`src/rtl/slide_move_gen.sv`:
```
// Blank-tile move generator for a 2x4 sliding puzzle. It keeps a shadow board and issues legal from/to moves.
// Optional feature: define SLIDE_NOBACKTRACK_EN to reject the exact reverse of the last acknowledged move.
module slide_move_gen (
  input  logic       clock,
  input  logic       reset,
  input  logic       dir_valid,
  input  logic [1:0] dir,
  output logic       dir_ready,
  output logic       move_valid,
  output logic [2:0] from,
  output logic [2:0] to,
  input  logic       move_ack,
  output logic       reject,
  output logic [2:0] blank,
  output logic       solved,
  output logic [7:0] move_count,
  output logic       state_dbg
);

  // Handshakes: a direction transfers on a posedge with dir_valid && dir_ready;
  // a move transfers on a posedge with move_valid && move_ack. from/to are held while move_valid is high.
  typedef enum logic {IDLE = 1'b0, ISSUE = 1'b1} state_t;

  state_t     state, next_state;
  logic [2:0] shadow [8];
  logic [2:0] cand_from;
  logic       geo_legal;
  logic       back_move;
  logic       accept;
  logic       legal;
  logic       take;

  assign accept     = dir_valid && (state == IDLE);
  assign take       = (state == ISSUE) && move_ack;
  assign legal      = geo_legal && !back_move;
  assign dir_ready  = (state == IDLE);
  assign move_valid = (state == ISSUE);
  assign state_dbg  = state;

  always_ff @(posedge clock or posedge reset) begin
    if (reset) state <= IDLE;
    else       state <= next_state;
  end

  always_comb begin
    next_state = state;
    case (state)
      IDLE:    if (accept && legal) next_state = ISSUE;
      ISSUE:   if (move_ack) next_state = IDLE;
      default: next_state = IDLE;
    endcase
  end

  // Index bit 2 is the row, bits 1:0 the column.
  always_comb begin
    geo_legal = 1'b0;
    cand_from = blank;
    case (dir)
      2'd0: begin geo_legal = blank[2];            cand_from = {1'b0, blank[1:0]}; end
      2'd1: begin geo_legal = !blank[2];           cand_from = {1'b1, blank[1:0]}; end
      2'd2: begin geo_legal = (blank[1:0] != 2'd0); cand_from = blank - 3'd1;      end
      default: begin geo_legal = (blank[1:0] != 2'd3); cand_from = blank + 3'd1;   end
    endcase
  end

`ifdef SLIDE_NOBACKTRACK_EN
  logic [1:0] last_dir;
  logic [1:0] pend_dir;
  logic       last_valid;

  // Up/down and left/right differ only in bit 0.
  assign back_move = last_valid && (dir == (last_dir ^ 2'd1));

  always_ff @(posedge clock or posedge reset) begin
    if (reset) begin
      last_dir   <= 2'd0;
      pend_dir   <= 2'd0;
      last_valid <= 1'b0;
    end else begin
      if (accept && legal) pend_dir <= dir;
      if (take) begin
        last_dir   <= pend_dir;
        last_valid <= 1'b1;
      end
    end
  end
`else
  assign back_move = 1'b0;
`endif

  always_ff @(posedge clock or posedge reset) begin
    if (reset) begin
      reject     <= 1'b0;
      from       <= 3'd0;
      to         <= 3'd0;
      blank      <= 3'd0;
      move_count <= 8'd0;
      for (int i = 0; i < 8; i++) shadow[i] <= 3'(i);
    end else begin
      reject <= accept && !legal;
      if (accept && legal) begin
        from <= cand_from;
        to   <= blank;
      end
      if (take) begin
        shadow[to]   <= shadow[from];
        shadow[from] <= 3'd0;
        blank        <= from;
        if (move_count != 8'd255) move_count <= move_count + 8'd1;
      end
    end
  end

  always_comb begin
    solved = 1'b1;
    for (int i = 0; i < 8; i++)
      if (shadow[i] != 3'(i)) solved = 1'b0;
  end

endmodule

```
`config.mk`:
```
export PLATFORM = asap7
export DESIGN_NAME = slide_move_gen
export DESIGN_NICKNAME = d
export VERILOG_FILES = /design/src/rtl/slide_move_gen.sv
export SDC_FILE = /design/constraint.sdc
export NUM_CORES = 1
export LEC_CHECK = 0
export BUFFER_PORTS_ARGS = -buffer_cell BUFx2_ASAP7_75t_R
export CORE_UTILIZATION = 30
export CORNER = TC
export CTS_CLUSTER_SIZE = 25
export DETAILED_ROUTE_END_ITERATION = 10
export PLACE_DENSITY_LB_ADDON = 0.3
export SLEW_MARGIN = 25
export SYNTH_ARGS = -nofsm -noshare
export SYNTH_HDL_FRONTEND = slang
export SYNTH_SLANG_ARGS = --single-unit
export TNS_END_PERCENT = 100
```
`constraint.sdc`:
```
# times in ps, capacitances in fF
create_clock -name clock -period 320 [get_ports clock]
set_input_delay 32 -clock clock [delete_from_list [all_inputs] [get_ports clock]]
set_output_delay 32 -clock clock [all_outputs]
set_load 3 [all_outputs]
```
==> flow_metrics.py, run 1 <==
metrics = {
    "die": {
        "rows": 40,
        "die_x_um": 13.1,
        "fp.dieH_um": 13.1,
        "die_area_sq_um": 170,
        "initial_core_util_pct": 30.8,
        "core_sq_um": 119,
        "ioPinCount": 28,
    },
    "finish": {
        "area_growth_pct": 18.8,
        "multi_input_area_sq_um": 17.7,
        "fillers": 595,
        "fin_area_sq_um": 43.5,
        "antenna_cells": 0,
        "nets": 345,
        "post-route-util_pct": 36.6,
        "seq_area_sq_um": 16.3,
        "drive_gt1_share_pct": 32.4,
    },
    "clock_network": {
        "clk_path_buf_depth": 2,
        "clkSinkCount": 43,
        "clkTransAtPathRegs_ps": 27,
        "cts_buffers": 5,
        "root_buffer": "BUFx4",
        "cts_tree": "done",
        "htree_levels": 2,
        "clkLatencyLatePin_ps": 57,
    },
    "sta": {
        "fin_crit_sh_pct": 97.7,
        "rsz0062_at_grt": "false",
        "clock_skew_ps": 3.98,
        "maxSlewHeadroom_pct": 51.9,
        "max_slew.worst_pin.slew_ps": 154,
        "setup_viol": 0,
        "fin_crit_ps": 313,
        "fmax_ghz": 3.20,
        "tns_ps": 0,
        "slew_violations": 0,
        "finalHoldViolations": 0,
    },
    "critical_path": {
        "critPathMaxStageDelay_ps": 68,
        "crit_family": "simple AND/OR/NAND/NOR gates",
        "critPathArrivalTime_ps": 281,
        "critical-path-slowest-cell": "DFFASRHQNx1",
        "critPathLaunchType": "flop",
        "r2r_end": "shadow[1]$_DFFE_PP1P_",
        "rrSetupSlack_ps": 39,
        "end_kind": "primary output",
        "crit_buf_inv": 1,
        "crit_fanout": 2,
        "r2r-start": "from[1]$_DFFE_PP0P_",
        "crit_chain": "AND4x1 -> AND4x1 -> AND3x1 -> AND5x1 -> BUFx3",
        "crit_type": "reg2out",
        "critPathRequiredTime_ps": 288,
        "crit_path_frequent_cell": "AND4x1",
        "worstRegToRegCells": 5,
    },
    "detailed_routing": {
        "viasPerCell": 6.40,
        "antenna_left": 0,
        "vias": 2686,
        "drt-initial-drc-count": 86,
        "drc": 0,
        "wl_per_cell_um": 1.80,
        "drt-total-wl_um": 755,
        "drt_pass1_iterations": 3,
    },
    "power": {
        "power_w": 0.000919,
        "powerDensity_nw_per_um2": 21100,
        "vdd_drop_max_mv": 5.17,
        "power_leakage_nw": 27.6,
    },
    "synthesis": {
        "avgSynthCellArea_sq_um": 0.139,
        "postSynthCellCount": 263,
        "synth.distinct_cells": 32,
        "synth-main-ff-cell": "DFFASRHQNx1",
        "ys_async_sr_fraction_pct": 100,
        "seq_area_frac_synth_pct": 44.5,
        "netlist.area_leader.share_pct": 44.5,
        "ys_warn_count": 1,
        "ys_ff_latch": 43,
        "synthTopCellsByArea": "DFFASRHQNx1 44%, NAND2x1 12%, OA211x2 8.0%, OR3x1 4.1%, OA21x2 3.3%",
        "yosys.area.top_type": "DFFASRHQNx1",
        "syn_area_sq_um": 36.6,
    },
    "place": {
        "hpwlAfterDp_um": 567,
        "place_area_sq_um": 42.2,
        "gp_congestion": 0.582,
        "port_buffers": 27,
    },
    "global_routing": {
        "grt_pass1_wl_mm": 1.23,
        "grt_pass1_vias": 2372,
        "grt.overflow.total": 0,
        "track_usage_pct": 5.62,
        "grt_max_degree": 31,
    },
    "run_status": {
        "status": "completed",
    },
    "run": {
        "maxCapViolCount": 0,
    },
    "worst_hold_path": {
        "hp-class": "in2async",
    },
}
## timing repair
item,CTS,global route
hold buffers,2,0
setup endpoints to repair,1,1
resized for setup,0,1
hold endpoints to repair,2,0
setup buffers,4,0
pin swaps,0,2
## how the worst max path moves through the flow
stage / start / endpoint / slack, ps / cells past startpoint
floorplan: move_count[1]$_DFFE_PP0P_ / move_count[3]$_DFFE_PP0P_ / 50 / 5
global placement: move_count[1]$_DFFE_PP0P_ / move_count[3]$_DFFE_PP0P_ / 39 / 5
detailed placement: move_count[1]$_DFFE_PP0P_ / move_count[3]$_DFFE_PP0P_ / 40 / 5
CTS: shadow[21]$_DFFE_PP0P_ / solved / 5 / 5
global route: shadow[21]$_DFFE_PP0P_ / solved / 1 / 5
finish: shadow[21]$_DFFE_PP0P_ / solved / 7 / 5
## cell usage in the layout (no fill, tap or decap), types with 4 or more instances in the layout
cell type,instances
AND2x2,8
AO21x1,9
DFFASRHQNx1,43
TIEHIx1,43
OA211x2,25
BUFx4,5
BUFx2,29
BUFx3,11
AND3x1,6
OA21x2,12
NOR2x1,7
AND4x1,7
OR3x1,17
OAI21x1,4
OR4x1,10
INVx1,26
NAND2x1,51
## per-stage QoR
stage	setup WS, ps	hold WS [ps]	cells
2_1_floorplan	50.2	28.8	305
5_1_grt	1.42	1.41	420
3_5_place_dp	40.5	53.2	406
4_1_cts	5.17	3.10	420
6_report	7.32	1.33	420
3_3_place_gp	39.0	53.1	406
## state kept, by name, summed over array words and instances (netlist names)
register and flops:
move_valid 1, from 3, move_count 8, shadow 24, blank 3, reject 1, to 3
## logic make-up after synthesis
| logic type | Yosys count | synth area share [%] |
|---|---|---|
| compound gates | 56 | 17.1 |
| xor+xnor | 7 | 3.14 |
| flops | 43 | 44.5 |
| simple gates | 113 | 28.0 |
| other cells | 1 | 0.119 |
| buf+inv | 43 | 7.16 |
## final cells by class
| type | count | area share [%] |
|---|---|---|
| clock inverter | 1 | 0.201 |
| multi-input combinational | 176 | 40.6 |
| inverter | 31 | 3.38 |
| tie | 43 | 4.32 |
| timing repair buffer | 39 | 6.90 |
| clock buffer | 7 | 1.81 |
| sequential | 43 | 37.4 |
| tap | 80 | 5.36 |
## power by group
| part | internal (W) | switching [W] | total (W) | leakage (nW) |
|---|---|---|---|---|
| clock network | 0.0000460 | 0.0000526 | 0.0000986 | 1.07 |
| registers | 0.000259 | 0.0000830 | 0.000342 | 7.76 |
| logic | 0.000233 | 0.000245 | 0.000478 | 18.8 |
| total | 0.000538 | 0.000381 | 0.000919 | 27.6 |
## routing by layer
metal,up-vias,wire [um],track usage [%]
M4,11,55,1.98
M6,0,0,0
M1,1009,-,-
M2,1556,339,14.5
M5,0,9,0.615
M7,-,0,0
M3,110,351,10.5
## synthesized netlist by cell type, types with 3 or more instances
cell,n
OR4x1,10
BUFx6f,3
OA21x2,12
OAI21x1,4
AO21x1,9
NOR2x1,7
BUFx2,6
AND4x1,7
OR3x1,17
AND3x1,6
XNOR2x2,3
INVx3,3
DFFASRHQNx1,43
AND2x2,8
AO33x2,3
NAND2x1,51
OA211x2,25
INVx1,27
Power figures use the tool's default switching activity.
==> inputs of run 2 (changes only) <==
Settings changed: CAP_MARGIN set to 15, PLACE_DENSITY set to 0.51, PLACE_DENSITY_LB_ADDON 0.3 to not set.
==> flow_metrics.py, run 2 (same netlist as run 1, synthesis figures left out) <==
metrics = {
    "sta": {
        "fmax_ghz": 3.19,
        "rsz0062_at_grt": "true",
        "fin_crit_ps": 313,
        "slew_violations": 0,
        "worst_hold_slack_ps": 0.141,
        "finalHoldViolations": 0,
        "finalWorstSetupSlack_ps": 6.77,
        "tns_ps": 0,
        "setup_viol": 0,
        "clock_skew_ps": 3.49,
        "fin_crit_sh_pct": 97.9,
        "maxSlewHeadroom_pct": 53.9,
        "max_slew.worst_pin.slew_ps": 147,
    },
    "critical_path": {
        "r2r_end": "move_count[3]$_DFFE_PP0P_",
        "r2r-start": "move_count[1]$_DFFE_PP0P_",
        "critPathArrivalTime_ps": 281,
        "critPathLaunchType": "flop",
        "crit_fanout": 3,
        "worstRegToRegCells": 5,
        "end_kind": "primary output",
        "crit_type": "reg2out",
        "startpoint": "shadow[22]$_DFFE_PP0P_",
        "rrSetupSlack_ps": 43,
        "critPathRequiredTime_ps": 288,
    },
    "detailed_routing": {
        "drc": 0,
        "viasPerCell": 6.53,
        "wl_m2_um": 322,
        "wl_per_cell_um": 1.88,
        "vias": 2751,
        "antenna_left": 0,
        "route.m3.wl_um": 383,
        "drt-initial-drc-count": 56,
        "m4_length_um": 76,
        "drt_pass1_iterations": 4,
        "drt-total-wl_um": 792,
    },
    "power": {
        "p_sw_share_pct": 41.9,
        "pwr-share-comb_pct": 52.3,
        "power_leakage_nw": 27.7,
        "powerDensity_nw_per_um2": 21200,
        "power_frac_clock_pct": 11.0,
        "p_switching_w": 0.000388,
        "seqPwrFrac_pct": 36.7,
        "intPower_w": 0.000538,
        "vdd_drop_max_mv": 6.76,
    },
    "finish": {
        "drive_gt1_share_pct": 32.6,
        "layout_commonest_cell": "NAND2x1",
        "area_growth_pct": 19.1,
        "final_cell_mix": "51 x NAND2x1, 43 x DFFASRHQNx1, 43 x TIEHIx1, 28 x BUFx2, 26 x INVx1",
        "nets": 346,
        "reg_top3": "shadow (24), move_count (8)",
        "largest_reg_flops": 24,
        "antenna_cells": 0,
        "layout.cells.non_filler": 421,
        "post-route-util_pct": 36.7,
        "top_register": "shadow",
    },
    "die": {
        "initial_core_util_pct": 30.8,
        "ioPinCount": 28,
        "fp.dieH_um": 13.1,
        "die_x_um": 13.1,
        "rows": 40,
        "die_area_sq_um": 170,
        "core_sq_um": 119,
    },
    "clock_network": {
        "root_buffer": "BUFx4",
        "cts_buffers": 5,
        "clkLatencyLatePin_ps": 58,
        "cts_tree": "done",
        "clk_path_buf_depth": 2,
        "clkTransAtPathRegs_ps": 27,
        "clkSinkCount": 43,
        "htree_levels": 2,
    },
    "worst_hold_path": {
        "hp-class": "in2async",
    },
    "run": {
        "maxCapViolCount": 0,
    },
    "global_routing": {
        "grt_pass1_vias": 2375,
        "track_usage_pct": 5.83,
        "grt.overflow.total": 0,
        "grt_max_degree": 31,
        "grt_pass1_wl_mm": 1.24,
    },
    "place": {
        "place_ws_ps": 41.8,
        "gp_congestion": 0.564,
        "numPlacedInstances": 407,
        "port_buffers": 27,
        "hpwlAfterDp_um": 582,
    },
    "run_status": {
        "status": "completed",
    },
}
==> run 2: cell types whose count changed in the layout (fill, tap and decap cells not counted) <==
| cell | delta |
|---|---|
| INVx4 | +1 |
| BUFx3 | +1 |
| BUFx2 | -1 |
==> run 2: stage by stage <==
step,instance area (sq um),power [W]
finish,43.6,0.000926
global route,43.6,0.000962
CTS,43.5,0.000924
detailed placement,42.2,0.000817
global placement,42.2,0.000817
floorplan,38.5,0.000739
==> run 2: worst max-delay path by stage <==
stage | endpoint | slack (ps)
2_1_floorplan | move_count[3]$_DFFE_PP0P_ | 50
3_3_place_gp | move_count[3]$_DFFE_PP0P_ | 46
3_5_place_dp | move_count[3]$_DFFE_PP0P_ | 42
4_1_cts | solved | 2
5_1_grt | solved | -2
6_report | solved | 7
==> run 2: routing by layer <==
metal,GRT usage [%],part of all wire [%],up-vias
M7,0,0,-
M6,0,0,0
M5,1.28,1.3,0
M4,2.10,9.6,13
M3,10.9,48,151
M2,14.3,41,1575
M1,-,-,1012
==> run 2: final cells by class <==
| cell class | count | area, sq um |
|---|---|---|
| clock buffers | 6 | 0.714 |
| clock inverters | 2 | 0.175 |
| fillers | 609 | 75.3 |
| inverters | 31 | 1.47 |
| multi-input cells | 176 | 17.7 |
| flip-flops and latches | 43 | 16.3 |
| well taps | 80 | 2.33 |
| tie cells | 43 | 1.88 |
| repair buffers | 40 | 3.09 |
==> run 2: power groups by stage <==
stage                     Sequential [W]  Clock, W  Combinational [W]
after detailed placement        0.000348         0           0.000469
after CTS                       0.000341  0.000103           0.000480
after global routing            0.000347  0.000107           0.000508
after global placement          0.000349         0           0.000468
after floorplan                 0.000331         0           0.000408
final                           0.000340  0.000101           0.000485
==> run 2: worst max-delay path: stages, from the launching register on <==
cell and delay, ps:
DFFASRHQNx1 70, AND4x1 34, AND4x1 32, AND3x1 25
AND5x1 39, BUFx3 23
==> run 2: what timing repair did <==
action	in CTS	in global routing
gates cloned	0	0
endpoints found under the hold margin	2	0
setup endpoints to repair	1	1
pin swaps	0	2
gates resized for setup	1	0
setup buffers	2	2
hold buffers	2	0
==> inputs of run 3 (changes only) <==
Settings changed: BUFFER_PORTS_ARGS -buffer_cell BUFx2_ASAP7_75t_R to -buffer_cell BUFx4_ASAP7_75t_R, CELL_PAD_IN_SITES_DETAIL_PLACEMENT set to 1, CELL_PAD_IN_SITES_GLOBAL_PLACEMENT set to 1, PLACE_DENSITY 0.51 to 0.59, SLEW_MARGIN 25 to 20.
==> flow_metrics.py, run 3 (same netlist as run 1, synthesis figures left out) <==
metrics = {
    "power": {
        "power_w": 0.000939,
        "seqPwrFrac_pct": 36.1,
        "power_frac_clock_pct": 10.5,
        "vdd_drop_max_mv": 5.89,
        "intPower_w": 0.000559,
        "powerDensity_nw_per_um2": 21200,
        "pwr-share-comb_pct": 53.4,
        "power_leakage_nw": 29.2,
        "p_switching_w": 0.000381,
        "p_sw_share_pct": 40.5,
    },
    "sta": {
        "max_slew.worst_pin.slew_ps": 175,
        "clock_skew_ps": 3.07,
        "rsz0062_at_grt": "false",
        "fmax_ghz": 3.23,
        "setup_viol": 0,
        "tns_ps": 0,
        "fin_crit_sh_pct": 96.9,
        "finalWorstSetupSlack_ps": 10.1,
        "fin_crit_ps": 310,
        "finalHoldViolations": 0,
        "slew_violations": 0,
        "maxSlewHeadroom_pct": 45.3,
    },
    "critical_path": {
        "critPathRequiredTime_ps": 288,
        "critical-path-slowest-cell": "DFFASRHQNx1",
        "crit_chain": "AND4x1 -> AND4x1 -> AND3x1 -> AND5x1 -> BUFx4f",
        "crit_fanout": 2,
        "crit_path_frequent_cell": "AND4x1",
        "critPathMaxStageDelay_ps": 64,
        "r2r-start": "move_count[1]$_DFFE_PP0P_",
        "crit_type": "reg2out",
        "critPathArrivalTime_ps": 278,
        "startpoint": "shadow[22]$_DFFE_PP0P_",
        "critPathLaunchType": "flop",
        "end_kind": "primary output",
    },
    "global_routing": {
        "busiest_layer": "M2",
        "grt_max_degree": 35,
        "track_usage_pct": 6.13,
        "grt.overflow.total": 0,
        "grt_pass1_vias": 2583,
        "use_m2_pct": 14.2,
        "grt_pass1_wl_mm": 1.31,
        "gr-usage-m3_pct": 12.5,
        "grtUsagem4_pct": 2.19,
    },
    "die": {
        "die_area_sq_um": 170,
        "rows": 40,
        "die_x_um": 13.1,
        "initial_core_util_pct": 30.8,
        "core_sq_um": 119,
        "fp.dieH_um": 13.1,
        "ioPinCount": 28,
    },
    "finish": {
        "antenna_cells": 0,
        "top_register": "shadow",
        "layout_commonest_cell": "NAND2x1",
        "nets": 345,
        "largest_reg_flops": 24,
        "area_growth_pct": 20.9,
        "fin_area_sq_um": 44.3,
        "reg_top3": "shadow (24), move_count (8)",
        "layout.cells.non_filler": 420,
        "final_cell_mix": "51 x NAND2x1, 43 x DFFASRHQNx1, 43 x TIEHIx1, 31 x BUFx4, 26 x INVx1",
        "fillers": 740,
        "drive_gt1_share_pct": 32.4,
    },
    "clock_network": {
        "htree_levels": 2,
        "clkLatencyLatePin_ps": 57,
        "cts_buffers": 5,
        "clk_path_buf_depth": 2,
        "root_buffer": "BUFx4",
        "clkTransAtPathRegs_ps": 25,
        "clkSinkCount": 43,
        "cts_tree": "done",
    },
    "place": {
        "place_ws_ps": 39.7,
        "gp_congestion": 0.564,
        "hpwlAfterDp_um": 607,
        "port_buffers": 27,
        "numPlacedInstances": 406,
        "place_area_sq_um": 42.9,
    },
    "detailed_routing": {
        "drt-total-wl_um": 817,
        "drc": 0,
        "wl_per_cell_um": 1.95,
        "viasPerCell": 6.27,
        "drt-initial-drc-count": 69,
        "vias": 2633,
        "drt_pass1_iterations": 3,
        "antenna_left": 0,
    },
    "worst_hold_path": {
        "hp-class": "in2reg",
        "hold_start": "move_ack",
    },
    "run": {
        "maxCapViolCount": 0,
    },
    "run_status": {
        "status": "completed",
    },
}
run 3: worst paths after layout:
check,cells past startpoint,slack [ps],end
max,5,10,solved
min,3,6,move_valid$_DFF_PP0_
max reg2reg,5,42,move_count[3]$_DFFE_PP0P_
min reg2reg,1,60,move_count[7]$_DFFE_PP0P_
max in group asynchronous,3,217,from[1]$_DFFE_PP0P_
min in group asynchronous,2,12,move_count[0]$_DFFE_PP0P_
run 3: routing by layer:
metal  up-vias  part of all wire, %  wire [um]
M1        1011                    -          -
M2        1518                   43        349
M3          93                   49        403
M4          11                  6.7         55
M5           0                  1.2         10
M6           0                    0          0
M7           -                    0          0
run 3: repair_timing:
item | in CTS | in global routing
setup endpoints to repair | 1 | 1
gates resized for setup | 0 | 1
hold buffers | 2 | 0
endpoints found under the hold margin | 2 | 0
gates cloned | 0 | 0
setup buffers | 4 | 0
run 3: stage by stage:
step	utilization (%)	hold WS (ps)
6_report	37.2	6.23
3_5_place_dp	36.1	55.1
4_1_cts	37.2	5.13
3_3_place_gp	36.1	55.0
5_1_grt	37.2	5.14
2_1_floorplan	-	28.8
run 3: cell type report:
| type | count | area, sq um | area share [%] |
|---|---|---|---|
| Clock buffer | 8 | 0.860 | 1.94 |
| Inverter | 31 | 1.47 | 3.32 |
| Multi-Input combinational cell | 176 | 17.7 | 39.9 |
| Sequential cell | 43 | 16.3 | 36.8 |
| Tap cell | 80 | 2.33 | 5.26 |
| Tie cell | 43 | 1.88 | 4.24 |
| Timing Repair Buffer | 39 | 3.79 | 8.56 |
run 3: power by group through the flow:
stage	clock, W	combinational, W	sequential [W]
floorplan	0	0.000408	0.000331
global placement	0	0.000488	0.000349
detailed placement	0	0.000488	0.000350
CTS	0.000101	0.000504	0.000341
global route	0.000104	0.000526	0.000347
finish	0.0000986	0.000502	0.000339
run 3: critical path, delay by kind of cell (launching register included):
family        cells  cell delay, ps
simple gates      4             134
buf+inv           1              22
flops             1              64
